<file path="src/rtl/vga_pkg.sv">
// Shared VGA timing constants for the 640x480@60Hz raster.
// The renderers import this package for screen bounds.
package vga_pkg;

  localparam int COORD_W = 10;
  localparam int CLK_DIV = 2;

  localparam int H_ACTIVE = 640;
  localparam int H_FP     = 16;
  localparam int H_SYNC   = 96;
  localparam int H_BP     = 48;
  localparam int H_TOTAL  = H_ACTIVE + H_FP + H_SYNC + H_BP;
  localparam int HS_START = H_ACTIVE + H_FP;
  localparam int HS_END   = HS_START + H_SYNC;

  localparam int V_ACTIVE = 480;
  localparam int V_FP     = 10;
  localparam int V_SYNC   = 2;
  localparam int V_BP     = 33;
  localparam int V_TOTAL  = V_ACTIVE + V_FP + V_SYNC + V_BP;
  localparam int VS_START = V_ACTIVE + V_FP;
  localparam int VS_END   = VS_START + V_SYNC;

  typedef logic [COORD_W-1:0] coord_t;

  // True when lo <= v < hi.
  function automatic logic in_window(coord_t v, int lo, int hi);
    return (int'(v) >= lo) && (int'(v) < hi);
  endfunction

endpackage

</file>
<file path="src/rtl/vga_if.sv">
// Raster outputs of the timing generator.
// The generator drives them; renderers and the DAC pins consume them.
interface vga_if;
  import vga_pkg::*;

  coord_t x;
  coord_t y;
  logic   active_pixels;
  logic   vga_hs;
  logic   vga_vs;
  logic   vga_blank_n;
  logic   vga_sync_n;
  logic   vga_clk;
  logic   frame_tick;

  modport master (
    output x, y, active_pixels, vga_hs, vga_vs,
           vga_blank_n, vga_sync_n, vga_clk, frame_tick
  );

  modport slave (
    input x, y, active_pixels, vga_hs, vga_vs,
          vga_blank_n, vga_sync_n, vga_clk, frame_tick
  );
endinterface

</file>
<file path="src/rtl/vga_timing_gen_pixel_tick.sv">
// Divides the system clock down to the pixel rate.
// pix_en marks the last system clock of each pixel.
// pix_en_next marks the clock just before that one.
// vga_clk is low for the first half of the pixel and high for the second half.
module pixel_tick #(
  parameter int CLK_DIV = 2
) (
  input  logic clk,
  input  logic rst,
  output logic pix_en,
  output logic pix_en_next,
  output logic vga_clk
);

  localparam int DIV_W = $clog2(CLK_DIV);
  localparam logic [DIV_W-1:0] DIV_LAST = DIV_W'(CLK_DIV - 1);
  localparam logic [DIV_W-1:0] DIV_HALF = DIV_W'(CLK_DIV / 2);

  logic [DIV_W-1:0] div_q, div_d;
  logic             vga_clk_q, vga_clk_d;

  // Next divider count, plus the pixel clock phase that goes with that count.
  always_comb begin
    div_d     = div_q;
    vga_clk_d = vga_clk_q;
    if (div_q == DIV_LAST) begin
      div_d = '0;
    end else begin
      div_d = div_q + DIV_W'(1);
    end
    vga_clk_d = (div_d >= DIV_HALF);
  end

  // Divider register with synchronous reset.
  always_ff @(posedge clk) begin
    if (rst) begin
      div_q     <= '0;
      vga_clk_q <= 1'b0;
    end else begin
      div_q     <= div_d;
      vga_clk_q <= vga_clk_d;
    end
  end

  assign pix_en      = (div_q == DIV_LAST);
  assign pix_en_next = (div_d == DIV_LAST);
  assign vga_clk     = vga_clk_q;

endmodule

</file>
<file path="src/rtl/vga_timing_gen.sv">
// VGA raster timing generator: h/v scan counters with registered sync/blank decode.
// Every output is a flop, so x/y/active/syncs change on the same clock edge.
module vga_timing_gen
  import vga_pkg::*;
#(
  parameter int G_CLK_DIV  = CLK_DIV,
  parameter int G_H_ACTIVE = H_ACTIVE,
  parameter int G_H_FP     = H_FP,
  parameter int G_H_SYNC   = H_SYNC,
  parameter int G_H_BP     = H_BP,
  parameter int G_V_ACTIVE = V_ACTIVE,
  parameter int G_V_FP     = V_FP,
  parameter int G_V_SYNC   = V_SYNC,
  parameter int G_V_BP     = V_BP
) (
  input  logic   clk,
  input  logic   rst,
  vga_if.master  vga
);

  localparam int     HT     = G_H_ACTIVE + G_H_FP + G_H_SYNC + G_H_BP;
  localparam int     VT     = G_V_ACTIVE + G_V_FP + G_V_SYNC + G_V_BP;
  localparam int     HS_S   = G_H_ACTIVE + G_H_FP;
  localparam int     HS_E   = HS_S + G_H_SYNC;
  localparam int     VS_S   = G_V_ACTIVE + G_V_FP;
  localparam int     VS_E   = VS_S + G_V_SYNC;
  localparam coord_t H_LAST = coord_t'(HT - 1);
  localparam coord_t V_LAST = coord_t'(VT - 1);

  logic   pix_en, pix_en_next, vga_clk;
  coord_t h_q, h_d, v_q, v_d;
  logic   active_q, active_d;
  logic   hs_q, hs_d;
  logic   vs_q, vs_d;
  logic   tick_q, tick_d;

  pixel_tick #(.CLK_DIV(G_CLK_DIV)) u_pixel_tick (
    .clk         (clk),
    .rst         (rst),
    .pix_en      (pix_en),
    .pix_en_next (pix_en_next),
    .vga_clk     (vga_clk)
  );

  // Advance the scan position on each pixel and decode the outputs from the new
  // position, so the registered decode lines up with the registered counters.
  // frame_tick covers the final system clock of the last pixel of the frame.
  always_comb begin
    h_d      = h_q;
    v_d      = v_q;
    active_d = active_q;
    hs_d     = hs_q;
    vs_d     = vs_q;
    if (pix_en) begin
      if (h_q == H_LAST) begin
        h_d = '0;
        if (v_q == V_LAST) begin
          v_d = '0;
        end else begin
          v_d = v_q + coord_t'(1);
        end
      end else begin
        h_d = h_q + coord_t'(1);
      end
      active_d = in_window(h_d, 0, G_H_ACTIVE) && in_window(v_d, 0, G_V_ACTIVE);
      hs_d     = !in_window(h_d, HS_S, HS_E);
      vs_d     = !in_window(v_d, VS_S, VS_E);
    end
    tick_d = pix_en_next && (h_d == H_LAST) && (v_d == V_LAST);
  end

  // Counter and output registers; reset drops any sync pulse or tick in flight.
  always_ff @(posedge clk) begin
    if (rst) begin
      h_q      <= '0;
      v_q      <= '0;
      active_q <= 1'b0;
      hs_q     <= 1'b1;
      vs_q     <= 1'b1;
      tick_q   <= 1'b0;
    end else begin
      h_q      <= h_d;
      v_q      <= v_d;
      active_q <= active_d;
      hs_q     <= hs_d;
      vs_q     <= vs_d;
      tick_q   <= tick_d;
    end
  end

  assign vga.x             = h_q;
  assign vga.y             = v_q;
  assign vga.active_pixels = active_q;
  assign vga.vga_blank_n   = active_q;
  assign vga.vga_hs        = hs_q;
  assign vga.vga_vs        = vs_q;
  assign vga.vga_sync_n    = 1'b0;
  assign vga.vga_clk       = vga_clk;
  assign vga.frame_tick    = tick_q;

endmodule

</file>
<file path="src/flat_wrapper.sv">
// flat-port wrapper written by rule: the top's interface ports become plain ports
module vga_timing_gen_flat import vga_pkg::*;
#(
  parameter int G_CLK_DIV  = CLK_DIV,
  parameter int G_H_ACTIVE = H_ACTIVE,
  parameter int G_H_FP     = H_FP,
  parameter int G_H_SYNC   = H_SYNC,
  parameter int G_H_BP     = H_BP,
  parameter int G_V_ACTIVE = V_ACTIVE,
  parameter int G_V_FP     = V_FP,
  parameter int G_V_SYNC   = V_SYNC,
  parameter int G_V_BP     = V_BP
)
  (clk, rst, vga_x, vga_y, vga_active_pixels, vga_vga_hs, vga_vga_vs, vga_vga_blank_n, vga_vga_sync_n, vga_vga_clk, vga_frame_tick);
  vga_if vga_i ();
  input  logic clk;
  input  logic rst;
  output wire logic [$bits(vga_i.x)-1:0] vga_x;
  output wire logic [$bits(vga_i.y)-1:0] vga_y;
  output wire logic [$bits(vga_i.active_pixels)-1:0] vga_active_pixels;
  output wire logic [$bits(vga_i.vga_hs)-1:0] vga_vga_hs;
  output wire logic [$bits(vga_i.vga_vs)-1:0] vga_vga_vs;
  output wire logic [$bits(vga_i.vga_blank_n)-1:0] vga_vga_blank_n;
  output wire logic [$bits(vga_i.vga_sync_n)-1:0] vga_vga_sync_n;
  output wire logic [$bits(vga_i.vga_clk)-1:0] vga_vga_clk;
  output wire logic [$bits(vga_i.frame_tick)-1:0] vga_frame_tick;
  assign vga_x = vga_i.x;
  assign vga_y = vga_i.y;
  assign vga_active_pixels = vga_i.active_pixels;
  assign vga_vga_hs = vga_i.vga_hs;
  assign vga_vga_vs = vga_i.vga_vs;
  assign vga_vga_blank_n = vga_i.vga_blank_n;
  assign vga_vga_sync_n = vga_i.vga_sync_n;
  assign vga_vga_clk = vga_i.vga_clk;
  assign vga_frame_tick = vga_i.frame_tick;
  vga_timing_gen #(.G_CLK_DIV(G_CLK_DIV), .G_H_ACTIVE(G_H_ACTIVE), .G_H_FP(G_H_FP), .G_H_SYNC(G_H_SYNC), .G_H_BP(G_H_BP), .G_V_ACTIVE(G_V_ACTIVE), .G_V_FP(G_V_FP), .G_V_SYNC(G_V_SYNC), .G_V_BP(G_V_BP)) u_core (.clk(clk), .rst(rst), .vga(vga_i));
endmodule
</file>
<file path="config.mk">
export PLATFORM = ihp-sg13g2
export DESIGN_NAME = vga_timing_gen_flat
export DESIGN_NICKNAME = d
export VERILOG_FILES = /design/src/rtl/vga_pkg.sv /design/src/rtl/vga_if.sv /design/src/rtl/vga_timing_gen_pixel_tick.sv /design/src/rtl/vga_timing_gen.sv /design/src/flat_wrapper.sv
export SDC_FILE = /design/constraint.sdc
export NUM_CORES = 1
export LEC_CHECK = 0
export BUFFER_PORTS_ARGS = -buffer_cell sg13g2_buf_2
export CAP_MARGIN = 30
export CORE_MARGIN = 20
export CORE_UTILIZATION = 57
export CTS_CLUSTER_DIAMETER = 30
export DETAILED_ROUTE_END_ITERATION = 12
export PLACE_DENSITY = 0.84
export SLEW_MARGIN = 20
export SYNTH_ARGS = -nofsm -noshare
export SYNTH_HDL_FRONTEND = slang
export SYNTH_SLANG_ARGS = --single-unit
</file>
<file path="constraint.sdc">
create_clock -name clk -period 2 [get_ports clk]
set_clock_uncertainty 0.1 [all_clocks]
set_input_delay 0 -clock clk [delete_from_list [all_inputs] [get_ports clk]]
set_output_delay 0 -clock clk [all_outputs]
set_load 0.05 [all_outputs]
</file>
Word-level counts from Yosys, hierarchy flattened
Index checks and enable logic that the tools add are counted.
{"block": "word_totals", "output_inout_bits": 27, "word_cells": 37, "in_bits": 2, "memories": 0, "rom_bits": 0, "regBits": 26, "mem_bits_rw": 0, "latchBits": 0}
{"block": "op_classes", "n_eq_ne": 4, "magnitude_cmp": 7, "n_addsub": 3, "bitwise_logic": 0, "div_mod_pow": 0, "mux": 8, "n_reduce_logical": 7, "multipliers": 0, "shift": 0}
{"cell": "2-to-1 mux 10 bit", "n": 7}
{"cell": "equality test 10 bit, second input constant", "n": 4}
{"cell": "adder 10 x 1 -> 10 bit, second input constant", "n": 2}
{"cell": "less-than comparator 10 bit, second input constant", "n": 2}
{"cell": "less-than comparator 10 x 9 -> 1 bit, second input constant", "n": 2}
{"cell": ">= comparator 10 bit, second input constant", "n": 1}
{"cell": ">= comparator 10 x 9 -> 1 bit, second input constant", "n": 1}
{"cell": "logical AND 1 bit", "n": 5}
{"cell": "logical NOT 1 bit", "n": 2}
{"cell": "adder 1 bit, second input constant", "n": 1}
{"cell": ">= comparator 1 bit, second input constant", "n": 1}
{"cell": "2-to-1 mux 1 bit", "n": 1}

Logic depth before layout (Yosys ltp)
Gate-level depths: netlist of the first run.
{"block": "depth", "ltp_word": 7, "mapped_depth": 8, "mapped_depth_nobuf": 6}

By module
From an unflattened synthesis of the first run, not the netlist that was laid out.
{"block": "unflattened", "hier_cells": 188, "hier_area_um2": 2821.2}
{"mod": "vga_timing_gen", "area_per_inst_um2": 2741.3, "cells_per_inst": 183, "seq_area_each_um2": 1175.7, "n_inst": 1}
{"mod": "pixel_tick", "area_per_inst_um2": 79.8, "cells_per_inst": 5, "seq_area_each_um2": 49.0, "n_inst": 1}

Worst setup path after synthesis of the first run
Ideal clock, no wire load.
{"block": "synth_timing", "path_type": "register to register", "startpoint": "register u_core.h_q[1], in the netlist u_core.vga.x[1]", "endpoint": "register u_core.tick_q, in the netlist u_core.vga.frame_tick", "setup_slack_ns": 0.294, "synth_period_minus_slack_ns": 1.706, "path_buffers": 2, "arrival_time_ns": 1.471, "setup_time_ns": 0.135, "required_ns": 1.765, "path_stages_with_launch": 9, "cell_sequence": "dfrbpq_1 -> and4_1 -> buf_8 -> and3_1 -> buf_2 -> nand2_1 -> nor3_1 -> mux2_1 -> nor4_2"}
{"block": "synth_between", "elab_chain_cells": 7, "elab_cells_between_ends": 12, "cone_classes": "add/sub (1); eq/ne (3); mux (6); reduce/logical (2)"}
{"item": "from (decl)", "line": "vga_timing_gen.sv:31", "text": "coord_t h_q, h_d, v_q, v_d;"}
{"item": "from (signal assigned)", "line": "vga_timing_gen.sv:75", "text": "h_q <= '0;"}
{"item": "from (signal assigned)", "line": "vga_timing_gen.sv:82", "text": "h_q <= h_d;"}
{"item": "adder 10 x 1 -> 10 bit or equality test 10 bit (tied branches)", "line": "vga_timing_gen.sv:63, vga_timing_gen.sv:55"}
{"item": "2-to-1 mux 10 bit", "line": "vga_timing_gen.sv:55", "text": "if (h_q == H_LAST) begin"}
{"item": "2-to-1 mux 10 bit (2 in series)", "line": "vga_timing_gen.sv:54", "text": "if (pix_en) begin"}
{"item": "equality test 10 bit", "line": "vga_timing_gen.sv:69", "text": "tick_d = pix_en_next && (h_d == H_LAST) && (v_d == V_LAST);"}
{"item": "logical AND 1 bit", "line": "vga_timing_gen.sv:69"}
{"item": "logical AND 1 bit (*)", "line": "vga_timing_gen.sv:69"}
{"item": "to (signal assigned)", "line": "vga_timing_gen.sv:87", "text": "tick_q <= tick_d;"}
{"item": "to (decl)", "line": "vga_timing_gen.sv:35", "text": "logic tick_q, tick_d;"}
Mark *: on every way between the ends. The rest lies on a longest branch, timed or not. The select of a mux whose other input is x is not followed.
A chain may end at the register's enable or synchronous reset.

Worst setup path after layout of the first run
{"block": "layout_timing", "startpoint": "register u_core.h_q[0], in the netlist u_core.vga.x[0]", "endpoint": "register u_core.tick_q, in the netlist u_core.vga.frame_tick"}
The elaborated chain is that of the path after synthesis.

==> results by group, run 1 <==
STA
  – Final WS setup: 292 ps
  – Period utilisation layout: 0.854
  – Setup tns final: 0 ps
  – Min cycle time layout: 1710 ps
  – Unrepaired setup endpoints after global routing: no
  – Final-report max-slew violation count: 0
  – Final setup viols: 0
  – FMAX: 585 MHz
  – Max-fanout violation count: 0
  – Worst-Margin Slew: 427 ps
  – Slew HR: 0.830
  – Final Hold Viols: 0

Routing
  – Drt wl/cell: 21.6 µm
  – Post-DR vias/cell: 5.82
  – Initial DRC count: 102
  – Routed Wire Length: 5230 µm
  – DRC Markers: 0
  – Via count: 1408
  – Post-route ant nets: 0
  – DRT Pass-1 Iters: 4

Setup path
  – RR Endpoint: u_core.vga.frame_tick$_SDFF_PP0_
  – CP Cell Sequence: and4_1 > and3_1 > nand2_1 > nor3_1 > mux2_1 > nor4_2
  – Worst-path fanout max: 7
  – CP startpoint kind: flip-flop
  – R2r startpoint: u_core.vga.x[0]$_SDFF_PP0_
  – Critical Path AT: 1670 ps
  – R2R Setup Slk: 290 ps
  – CP max stage cell: dfrbpq_1
  – Max incr delay on CP: 270 ps
  – Data required, critical path: 1970 ps
  – Critical path type: reg -> reg
  – R2R cell count: 6
  – Critical Path End Type: flip-flop

Pwr
  – Total power: 936 µW
  – VDD IR max: 0.00209 V
  – Leakage: 104 nW
  – PwrDens: 282 nW/µm²

Die
  – Die area: 12400 µm²
  – Site Rows: 18
  – CORE AREA: 4800 µm²
  – Die outline height: 111 µm
  – Initial Utilization: 0.602
  – Die Wd: 111 µm
  – # Taps: 0
  – # IOs: 29

Placement
  – Place WS: 329 ps
  – Detail Placement HPWL: 4020 µm
  – Placed inst area: 3210 µm²
  – GP Congestion: 0.492
  – PortBufs: 27

Synth
  – Leading area contributor after synthesis: dfrbpq_1
  – Yosys warnings: 1
  – Flops & latches, synth: 25
  – Post-synthesis sequential area ratio: 0.424
  – Top post-synthesis cells by area: dfrbpq_1, nor2_1, xor2_1
  – Cell Area, Synth: 2890 µm²
  – Netlist cell types: 35
  – Post-Synthesis Cells: 184
  – Mean Syn Cell Area: 15.7 µm²
  – Share of the synthesized area in the top cell type: 0.424

Clock network
  – Num CTS Buffers: 5
  – Number of setup buffers added after CTS: 0
  – Count of clock tree sinks: 25
  – CTS Root Cell: buf_4
  – Clk slew on worst S/H paths: 50 ps
  – Bufs on Longest Clock Path: 2
  – Clock Latency Late Sink: 200 ps
  – H-tree depth: 2
  – CTS tree: built

Global routing
  – Initial antenna violation count: 0
  – GRT Residual Overflow: 0
  – Global-route wire length before repair: 8750 µm
  – Pin count of the biggest net entering global routing: 9
  – GRT Total Usage: 0.0631
  – Vias in the first global route: 1462

Worst hold path
  – Class of the worst hold path: reg -> reg
  – Hold path start: u_core.vga.vga_hs$_SDFFE_PP1P_
  – Hold path depth: 2
  – Hold worst-path end: u_core.vga.vga_hs$_SDFFE_PP1P_

Flow run
  – Max Cap Viol: 0

Cells and area
  – Final core occ: 0.690
  – Fillers: 256
  – Final instance area: 3310 µm²
  – Layout area overhead: 14.8%
  – Most common cell after layout, fill and taps aside: buf_2
  – Reg area: 1220 µm²
  – Share of layout cells above drive strength 1: 0.165
  – Post-layout net count: 243
  – Multi-input combinational cell area: 1440 µm²
  – ANT cells: 0
  – Most frequent cells in the layout: buf_2, dfrbpq_1, tiehi, nor2_1, nand2_1

Outcome
  – Status: completed
==> layer usage <==
layer   up-vias  global-route usage  wire, µm
Metal1      752                   -         -
Metal2      628               0.163      2740
Metal3       28              0.0981      2370
Metal4        0                   0       111
Metal5        -                   0         0
==> worst max path at each step <==
| stage | start | end | slack [ps] |
|---|---|---|---|
| after global routing | u_core.vga.x[0]$_SDFF_PP0_ | u_core.vga.frame_tick$_SDFF_PP0_ | 180 |
| after global placement | u_core.vga.x[0]$_SDFF_PP0_ | u_core.vga.frame_tick$_SDFF_PP0_ | 370 |
| final | u_core.vga.x[0]$_SDFF_PP0_ | u_core.vga.frame_tick$_SDFF_PP0_ | 290 |
| after floorplan | u_core.vga.x[1]$_SDFF_PP0_ | u_core.vga.frame_tick$_SDFF_PP0_ | 290 |
| after detailed placement | u_core.vga.x[0]$_SDFF_PP0_ | u_core.vga.frame_tick$_SDFF_PP0_ | 330 |
| after CTS | u_core.vga.x[0]$_SDFF_PP0_ | u_core.vga.frame_tick$_SDFF_PP0_ | 310 |
==> registers in the layout (all words and copies together) (netlist names) <==
| signal | cells |
|---|---|
| u_core.vga.x | 10 |
| u_core.vga.y | 10 |
| u_core.u_pixel_tick.pix_en | 1 |
| u_core.vga.active_pixels | 1 |
| u_core.vga.frame_tick | 1 |
| u_core.vga.vga_hs | 1 |
| u_core.vga.vga_vs | 1 |
==> cells by family after synthesis <==
family,share of synthesized area
xor gates and xnor gates,0.0754
other,0.00503
buffers and inverters,0.0722
and+or+nand+nor,0.329
muxes,0.0126
DFF,0.424
AOI/OAI and AO/OA,0.0823
==> power by group <==
part / internal (mW) / total [mW] / switching [mW]
clock network: 0.0970 / 0.209 / 0.112
registers: 0.675 / 0.681 / 0.00576
logic: 0.0116 / 0.0458 / 0.0341
==> repair_timing <==
| item | CTS | global route |
|---|---|---|
| hold buffers | 1 | 0 |
| endpoints found under the hold margin | 2 | 0 |
| gates resized for setup | 0 | 0 |
==> worst max-delay path, delay by kind of cell (launching register included) <==
family | cells | cell delay, ps
flops | 1 | 270
mux | 1 | 220
simple gates | 5 | 1000
==> synth_stat cells (all sizes together) <==
master	instances
nand2b	2
nand3	6
and2	6
nor3	13
and4	3
xor2	9
tiehi	1
nand2	14
tielo	1
and3	1
a22oi	2
nor4	10
or2	2
inv	7
o21ai	8
mux2	2
nor2b	4
or4	1
xnor2	6
nor2	22
buf	12
nand3b	1
a21o	4
or3	3
nand4	10
a21oi	8
dfrbpq	25
a221oi	1
==> final cells by class <==
class	instances	share of cell area
multi-input combinational	138	0.435
sequential	25	0.369
timing repair buffer	38	0.101
tie	26	0.0569
clock buffer	5	0.0219
inverter	7	0.0115
clock inverter	3	0.00493
==> metrics by stage <==
step,hold slack (ps),cells
4_1_cts,208,242
3_3_place_gp,142,233
5_1_grt,239,242
3_5_place_dp,134,233
6_report,202,242
2_1_floorplan,-21.7,208
Note: power is estimated with default switching activity, not from simulation.
==> run 2, diff against run 1 <==
--- a/config.mk
+++ b/config.mk
@@ -12,6 +12,7 @@
 export CTS_CLUSTER_DIAMETER = 30
 export DETAILED_ROUTE_END_ITERATION = 12
 export PLACE_DENSITY = 0.84
+export SETUP_SLACK_MARGIN = 0.5
 export SLEW_MARGIN = 20
 export SYNTH_ARGS = -nofsm -noshare
 export SYNTH_HDL_FRONTEND = slang
==> constraint.sdc (replaced) <==
create_clock -name clk -period 1.9 [get_ports clk]
set_clock_uncertainty 0.1 [all_clocks]
set_input_delay 0 -clock clk [delete_from_list [all_inputs] [get_ports clk]]
set_output_delay 0 -clock clk [all_outputs]
set_load 0.05 [all_outputs]
==> results by group, run 2 (synthesized netlist as in run 1, its figures left out) <==
Cells and area
  – Most frequent cells in the layout: buf_2, tiehi, nor2_1, buf_1, dfrbpq_1 (was buf_2, dfrbpq_1, tiehi, nor2_1, nand2_1)
  – Non-Filler Instances: 258 (was 242)
  – ANT cells: 0 (unchanged)
  – Reg area: 1240 µm² (was 1220 µm²)
  – Share of layout cells above drive strength 1: 0.236 (was 0.165)
  – Multi-input combinational cell area: 1500 µm² (was 1440 µm²)
  – Most common cell after layout, fill and taps aside: buf_2 (unchanged)
  – Layout area overhead: 22.3% (was 14.8%)
  – Fillers: 229 (was 256)
  – Post-layout net count: 259 (was 243)

Setup path
  – Data required, critical path: 1860 ps (was 1970 ps)
  – Critical Path End Type: flip-flop (unchanged)
  – Critical Path AT: 1390 ps (was 1670 ps)
  – CP startpoint kind: flip-flop (unchanged)
  – R2R cell count: 8 (was 6)
  – Critical path type: reg -> reg (unchanged)
  – Worst-path fanout max: 6 (was 7)

Routing
  – DRT Pass-1 Iters: 4 (unchanged)
  – Post-route ant nets: 0 (unchanged)
  – Post-DR vias/cell: 5.91 (was 5.82)
  – Drt wl/cell: 22.2 µm (was 21.6 µm)
  – DRC Markers: 0 (unchanged)
  – Initial DRC count: 154 (was 102)
  – Routed Wire Length: 5730 µm (was 5230 µm)
  – DR top layer: Metal5 (was Metal4)
  – Via count: 1526 (was 1408)
  – Metal4 wire len: 226 µm (was 111 µm)
  – DR WL Metal3: 2560 µm (was 2370 µm)
  – Metal2 wire length: 2940 µm (was 2740 µm)

Clock network
  – H-tree depth: 2 (unchanged)
  – Count of clock tree sinks: 25 (unchanged)
  – CTS tree: built (unchanged)
  – CTS Root Cell: buf_4 (unchanged)
  – Clk slew on worst S/H paths: 50 ps (about the same)
  – Bufs on Longest Clock Path: 2 (unchanged)
  – Num CTS Buffers: 5 (unchanged)
  – Clock Latency Late Sink: 200 ps (about the same)

Die
  – Die area: 12400 µm² (unchanged)
  – Site Rows: 18 (unchanged)
  – CORE AREA: 4800 µm² (unchanged)
  – Die Wd: 111 µm (unchanged)
  – # IOs: 29 (unchanged)
  – Initial Utilization: 0.602 (unchanged)
  – # Taps: 0 (unchanged)
  – Die outline height: 111 µm (unchanged)

Worst hold path
  – Class of the worst hold path: reg -> reg (unchanged)
  – Hold path depth: 2 (unchanged)

Pwr
  – NetSw: 160 µW (was 152 µW)
  – Cell Int Power: 827 µW (was 784 µW)
  – Clk pwr share: 0.221 (was 0.223)
  – Leakage: 96.0 nW (was 104 nW)
  – Sequential power share: 0.725 (was 0.728)
  – Switching share of power: 0.162 (about the same)
  – Combinational share of power: 0.054 (was 0.049)
  – VDD IR max: 0.00263 V (was 0.00209 V)
  – PwrDens: 279 nW/µm² (was 282 nW/µm²)

Placement
  – Place WS: 382 ps (was 329 ps)
  – Detail Placement HPWL: 4120 µm (was 4020 µm)
  – PortBufs: 27 (unchanged)
  – Dpl cells: 233 (unchanged)
  – GP Congestion: 0.496 (was 0.492)

Global routing
  – Initial antenna violation count: 0 (unchanged)
  – Pin count of the biggest net entering global routing: 9 (unchanged)
  – Global-route wire length before repair: 9360 µm (was 8750 µm)
  – GRT Total Usage: 0.0668 (was 0.0631)
  – Vias in the first global route: 1561 (was 1462)
  – GRT Residual Overflow: 0 (unchanged)

STA
  – Final setup viols: 0 (unchanged)
  – Final-report max-slew violation count: 0 (unchanged)
  – Min cycle time layout: 1430 ps (was 1710 ps)
  – Final Hold Viols: 0 (unchanged)
  – Unrepaired setup endpoints after global routing: yes (was no)
  – Setup tns final: 0 ps (unchanged)
  – Worst-Margin Slew: 226 ps (was 427 ps)
  – Min Hold Slack: 217 ps (was 202 ps)
  – Slew HR: 0.910 (was 0.830)
  – Max-fanout violation count: 0 (unchanged)
  – FMAX: 702 MHz (was 585 MHz)
  – Period utilisation layout: 0.750 (was 0.854)
  – Final WS setup: 475 ps (was 292 ps)

Flow run
  – Max Cap Viol: 0 (unchanged)

Outcome
  – Status: completed (unchanged)
run 2: cell types whose count changed in the layout (fill, tap and decap cells not counted), moves of 2 or more:
cell	delta
buf_1	+10
dfrbpq_1	-6
dfrbpq_2	+6
buf_2	+4
nor4_1	-4
nor4_2	+4
nand2_1	-2
nand2_2	+2
run 2: power groups by stage:
stage | registers [mW] | clock network [mW] | logic [mW]
after floorplan | 0.738 | 0 | 0.0263
after global placement | 0.728 | 0 | 0.0455
after detailed placement | 0.728 | 0 | 0.0455
after CTS | 0.716 | 0.221 | 0.0514
after global routing | 0.715 | 0.241 | 0.0583
final | 0.716 | 0.218 | 0.0531
run 2: through the flow:
stage | util | power [mW] | instance area (µm²)
2_1_floorplan | - | 0.764 | 3080
3_3_place_gp | 0.673 | 0.773 | 3230
3_5_place_dp | 0.673 | 0.774 | 3230
4_1_cts | 0.720 | 0.988 | 3450
5_1_grt | 0.736 | 1.01 | 3530
6_report | 0.736 | 0.987 | 3530
run 2: area by class of cell:
cell class | count | share of cell area
timing repair buffer | 54 | 0.136
tie | 26 | 0.0534
sequential | 25 | 0.350
clock buffer | 5 | 0.0205
inverter | 7 | 0.0108
clock inverter | 3 | 0.00462
multi-input combinational | 138 | 0.425
run 2: routing by layer:
layer	vias up	track usage
Metal1	784	-
Metal3	47	0.104
Metal2	693	0.173
Metal4	2	0
Metal5	-	0
run 2: repair_timing:
action,CTS,global route
setup buffers,11,5
pin swaps,6,8
resized for setup,5,7
hold buffers,1,0
endpoints found under the hold margin,7,0
setup endpoints to repair,9,10
run 2: worst paths after layout:
kind,start,endpoint,slack (ps)
max,u_core.vga.x[0]$_SDFF_PP0_,u_core.vga.frame_tick$_SDFF_PP0_,470
min reg2reg,u_core.vga.vga_hs$_SDFFE_PP1P_,u_core.vga.vga_hs$_SDFFE_PP1P_,220
min,u_core.vga.vga_hs$_SDFFE_PP1P_,u_core.vga.vga_hs$_SDFFE_PP1P_,220
max reg2reg,u_core.vga.x[0]$_SDFF_PP0_,u_core.vga.frame_tick$_SDFF_PP0_,470
run 2: worst max-delay path, cell delays in order (launching register included):
cell and delay (ps):
dfrbpq_2 190, and4_1 200, buf_8 100, nand4_1 120, buf_2 140, buf_1 90, nor4_2 100, o21ai_1 120
nor4_2 120
==> run 3, diff against run 2 <==
==> constraint.sdc (replaced) <==
create_clock -name clk -period 1.5 [get_ports clk]
set_clock_uncertainty 0.1 [all_clocks]
set_input_delay 0 -clock clk [delete_from_list [all_inputs] [get_ports clk]]
set_output_delay 0 -clock clk [all_outputs]
set_load 0.05 [all_outputs]
==> results by group, run 3 (synthesized netlist as in run 1, its figures left out) <==
Routing
  – Via count: 1740 (was 1526)
  – Metal4 wire len: 754 µm (was 226 µm)
  – Post-route ant nets: 0 (unchanged)
  – Initial DRC count: 183 (was 154)
  – Post-DR vias/cell: 6.17 (was 5.91)
  – Metal2 wire length: 3410 µm (was 2940 µm)
  – DR top layer: Metal5 (unchanged)
  – Drt wl/cell: 25.1 µm (was 22.2 µm)
  – DR WL Metal3: 2920 µm (was 2560 µm)
  – DRC Markers: 0 (unchanged)
  – Routed Wire Length: 7090 µm (was 5730 µm)
  – DRT Pass-1 Iters: 4 (unchanged)

STA
  – Worst-Margin Slew: 200 ps (was 226 ps)
  – Final WS setup: 76.4 ps (was 475 ps)
  – Slew HR: 0.920 (was 0.910)
  – Max-fanout violation count: 0 (unchanged)
  – Unrepaired setup endpoints after global routing: yes (unchanged)
  – Final-report max-slew violation count: 0 (unchanged)
  – Setup tns final: 0 ps (unchanged)
  – Final setup viols: 0 (unchanged)
  – Period utilisation layout: 0.949 (was 0.750)
  – FMAX: 702 MHz (about the same)
  – Min cycle time layout: 1420 ps (was 1430 ps)
  – Min Hold Slack: 7.97 ps (was 217 ps)
  – Final Hold Viols: 0 (unchanged)

Setup path
  – CP most frequent cell: buf_1 (was nor4_2)
  – Critical Path AT: 1410 ps (was 1390 ps)
  – Max incr delay on CP: 210 ps (was 200 ps)
  – Data required, critical path: 1490 ps (was 1860 ps)
  – Worst path bufs/invs: 3 (unchanged)
  – CP max stage cell: and4_2 (was and4_1)
  – Critical path type: reg -> reg (unchanged)
  – Worst-path fanout max: 4 (was 6)
  – CP startpoint kind: flip-flop (unchanged)
  – CP top delay family: simple AND/OR/NAND/NOR gates (unchanged)
  – Critical Path End Type: flip-flop (unchanged)
  – CP Cell Sequence: and4_2 > buf_1 > and3_1 > nand2_2 > buf_8 > or3_1 > o21ai_1 > buf_1 > nor2_1 (was and4_1 > buf_8 > nand4_1 > buf_2 > buf_1 > nor4_2 > o21ai_1 > nor4_2)

Die
  – Site Rows: 18 (unchanged)
  – Die Wd: 111 µm (unchanged)
  – Die outline height: 111 µm (unchanged)
  – Die area: 12400 µm² (unchanged)
  – CORE AREA: 4800 µm² (unchanged)
  – # IOs: 29 (unchanged)
  – Initial Utilization: 0.602 (unchanged)
  – # Taps: 0 (unchanged)

Cells and area
  – Most frequent cells in the layout: buf_2, buf_1, tiehi, nor2_1, dfrbpq_2 (was buf_2, tiehi, nor2_1, buf_1, dfrbpq_1)
  – Share of layout cells above drive strength 1: 0.340 (was 0.236)
  – Non-Filler Instances: 282 (was 258)
  – Most common cell after layout, fill and taps aside: buf_2 (unchanged)
  – ANT cells: 0 (unchanged)
  – Post-layout net count: 283 (was 259)
  – Layout area overhead: 35.2% (was 22.3%)
  – Final instance area: 3910 µm² (was 3530 µm²)
  – Final core occ: 0.814 (was 0.736)

Placement
  – PortBufs: 27 (unchanged)
  – Place WS: 10.3 ps (was 382 ps)
  – Dpl cells: 238 (was 233)
  – Detail Placement HPWL: 4530 µm (was 4120 µm)
  – Placed inst area: 3310 µm² (was 3230 µm²)
  – GP Congestion: 0.494 (was 0.496)

Global routing
  – Global-route wire length before repair: 10300 µm (was 9360 µm)
  – Pin count of the biggest net entering global routing: 9 (unchanged)
  – Vias in the first global route: 1644 (was 1561)
  – Initial antenna violation count: 0 (unchanged)
  – GRT Total Usage: 0.0740 (was 0.0668)
  – GRT Residual Overflow: 0 (unchanged)

Clock network
  – Clock Latency Late Sink: 200 ps (about the same)
  – Bufs on Longest Clock Path: 2 (unchanged)
  – H-tree depth: 2 (unchanged)
  – Clk slew on worst S/H paths: 50 ps (about the same)
  – CTS tree: built (unchanged)
  – Count of clock tree sinks: 25 (unchanged)
  – CTS Root Cell: buf_4 (unchanged)
  – Num CTS Buffers: 5 (unchanged)

Outcome
  – Status: completed (unchanged)

Pwr
  – NetSw: 211 µW (was 160 µW)
  – Total power: 1.27 mW (was 987 µW)
  – Switching share of power: 0.167 (was 0.162)
  – Sequential power share: 0.717 (was 0.725)
  – PwrDens: 324 nW/µm² (was 279 nW/µm²)
  – Cell Int Power: 1.06 mW (was 827 µW)
  – Clk pwr share: 0.224 (was 0.221)
  – Combinational share of power: 0.059 (was 0.054)
  – Leakage: 86.9 nW (was 96.0 nW)
  – VDD IR max: 0.00435 V (was 0.00263 V)

Flow run
  – Max Cap Viol: 0 (unchanged)

Worst hold path
  – Class of the worst hold path: in -> reg (was reg -> reg)
[run 3: cell types whose count changed in the layout (fill, tap and decap cells not counted), sizes merged]
cell	delta
buf	+24
[run 3: timing repair]
action / in CTS / in global routing
pin swaps: 18 / 20
cloned: 0 / 0
hold endpoints to repair: 3 / 0
setup endpoints to repair: 18 / 20
hold buffers: 1 / 0
setup buffers: 17 / 18
resized for setup: 24 / 20
[run 3: per-layer routing]
layer	vias up	global-route usage
Metal1	829	-
Metal2	781	0.197
Metal3	128	0.109
Metal4	2	0.00197
Metal5	-	0
[run 3: final cells by class]
type	count	area (µm²)
Multi-Input combinational cell	138	1560
Sequential cell	25	1250
Fill cell	172	894
Timing Repair Buffer	78	778
Tie cell	26	189
Clock buffer	5	72.6
Inverter	7	39.9
Clock inverter	3	16.3
[run 3: worst paths after layout]
| path | from | endpoint | slack (ps) | depth (start not counted) |
|---|---|---|---|---|
| worst min-delay path | rst | u_core.vga.y[0]$_SDFF_PP0_ | 8 | 3 |
| worst max register to register | u_core.vga.x[0]$_SDFF_PP0_ | u_core.vga.y[3]$_SDFF_PP0_ | 80 | 9 |
| worst max-delay path | u_core.vga.x[0]$_SDFF_PP0_ | u_core.vga.y[3]$_SDFF_PP0_ | 80 | 9 |
| worst min register to register | u_core.vga.vga_hs$_SDFFE_PP1P_ | u_core.vga.vga_hs$_SDFFE_PP1P_ | 220 | 2 |
[run 3: worst reg2reg max path: stages, from the launching register on]
cell      delay (ps)
dfrbpq_2         190
and4_2           210
buf_1            100
and3_1           130
nand2_2           80
buf_8            100
or3_1            140
o21ai_1           90
buf_1            120
nor2_1            40
[run 3: power groups by stage]
stage          combinational (mW)  sequential (mW)  clock [mW]
6_report                   0.0753            0.908       0.284
5_1_grt                    0.0810            0.908       0.308
4_1_cts                    0.0654            0.908       0.285
3_5_place_dp               0.0582            0.924           0
3_3_place_gp               0.0578            0.923           0
2_1_floorplan              0.0338            0.935           0
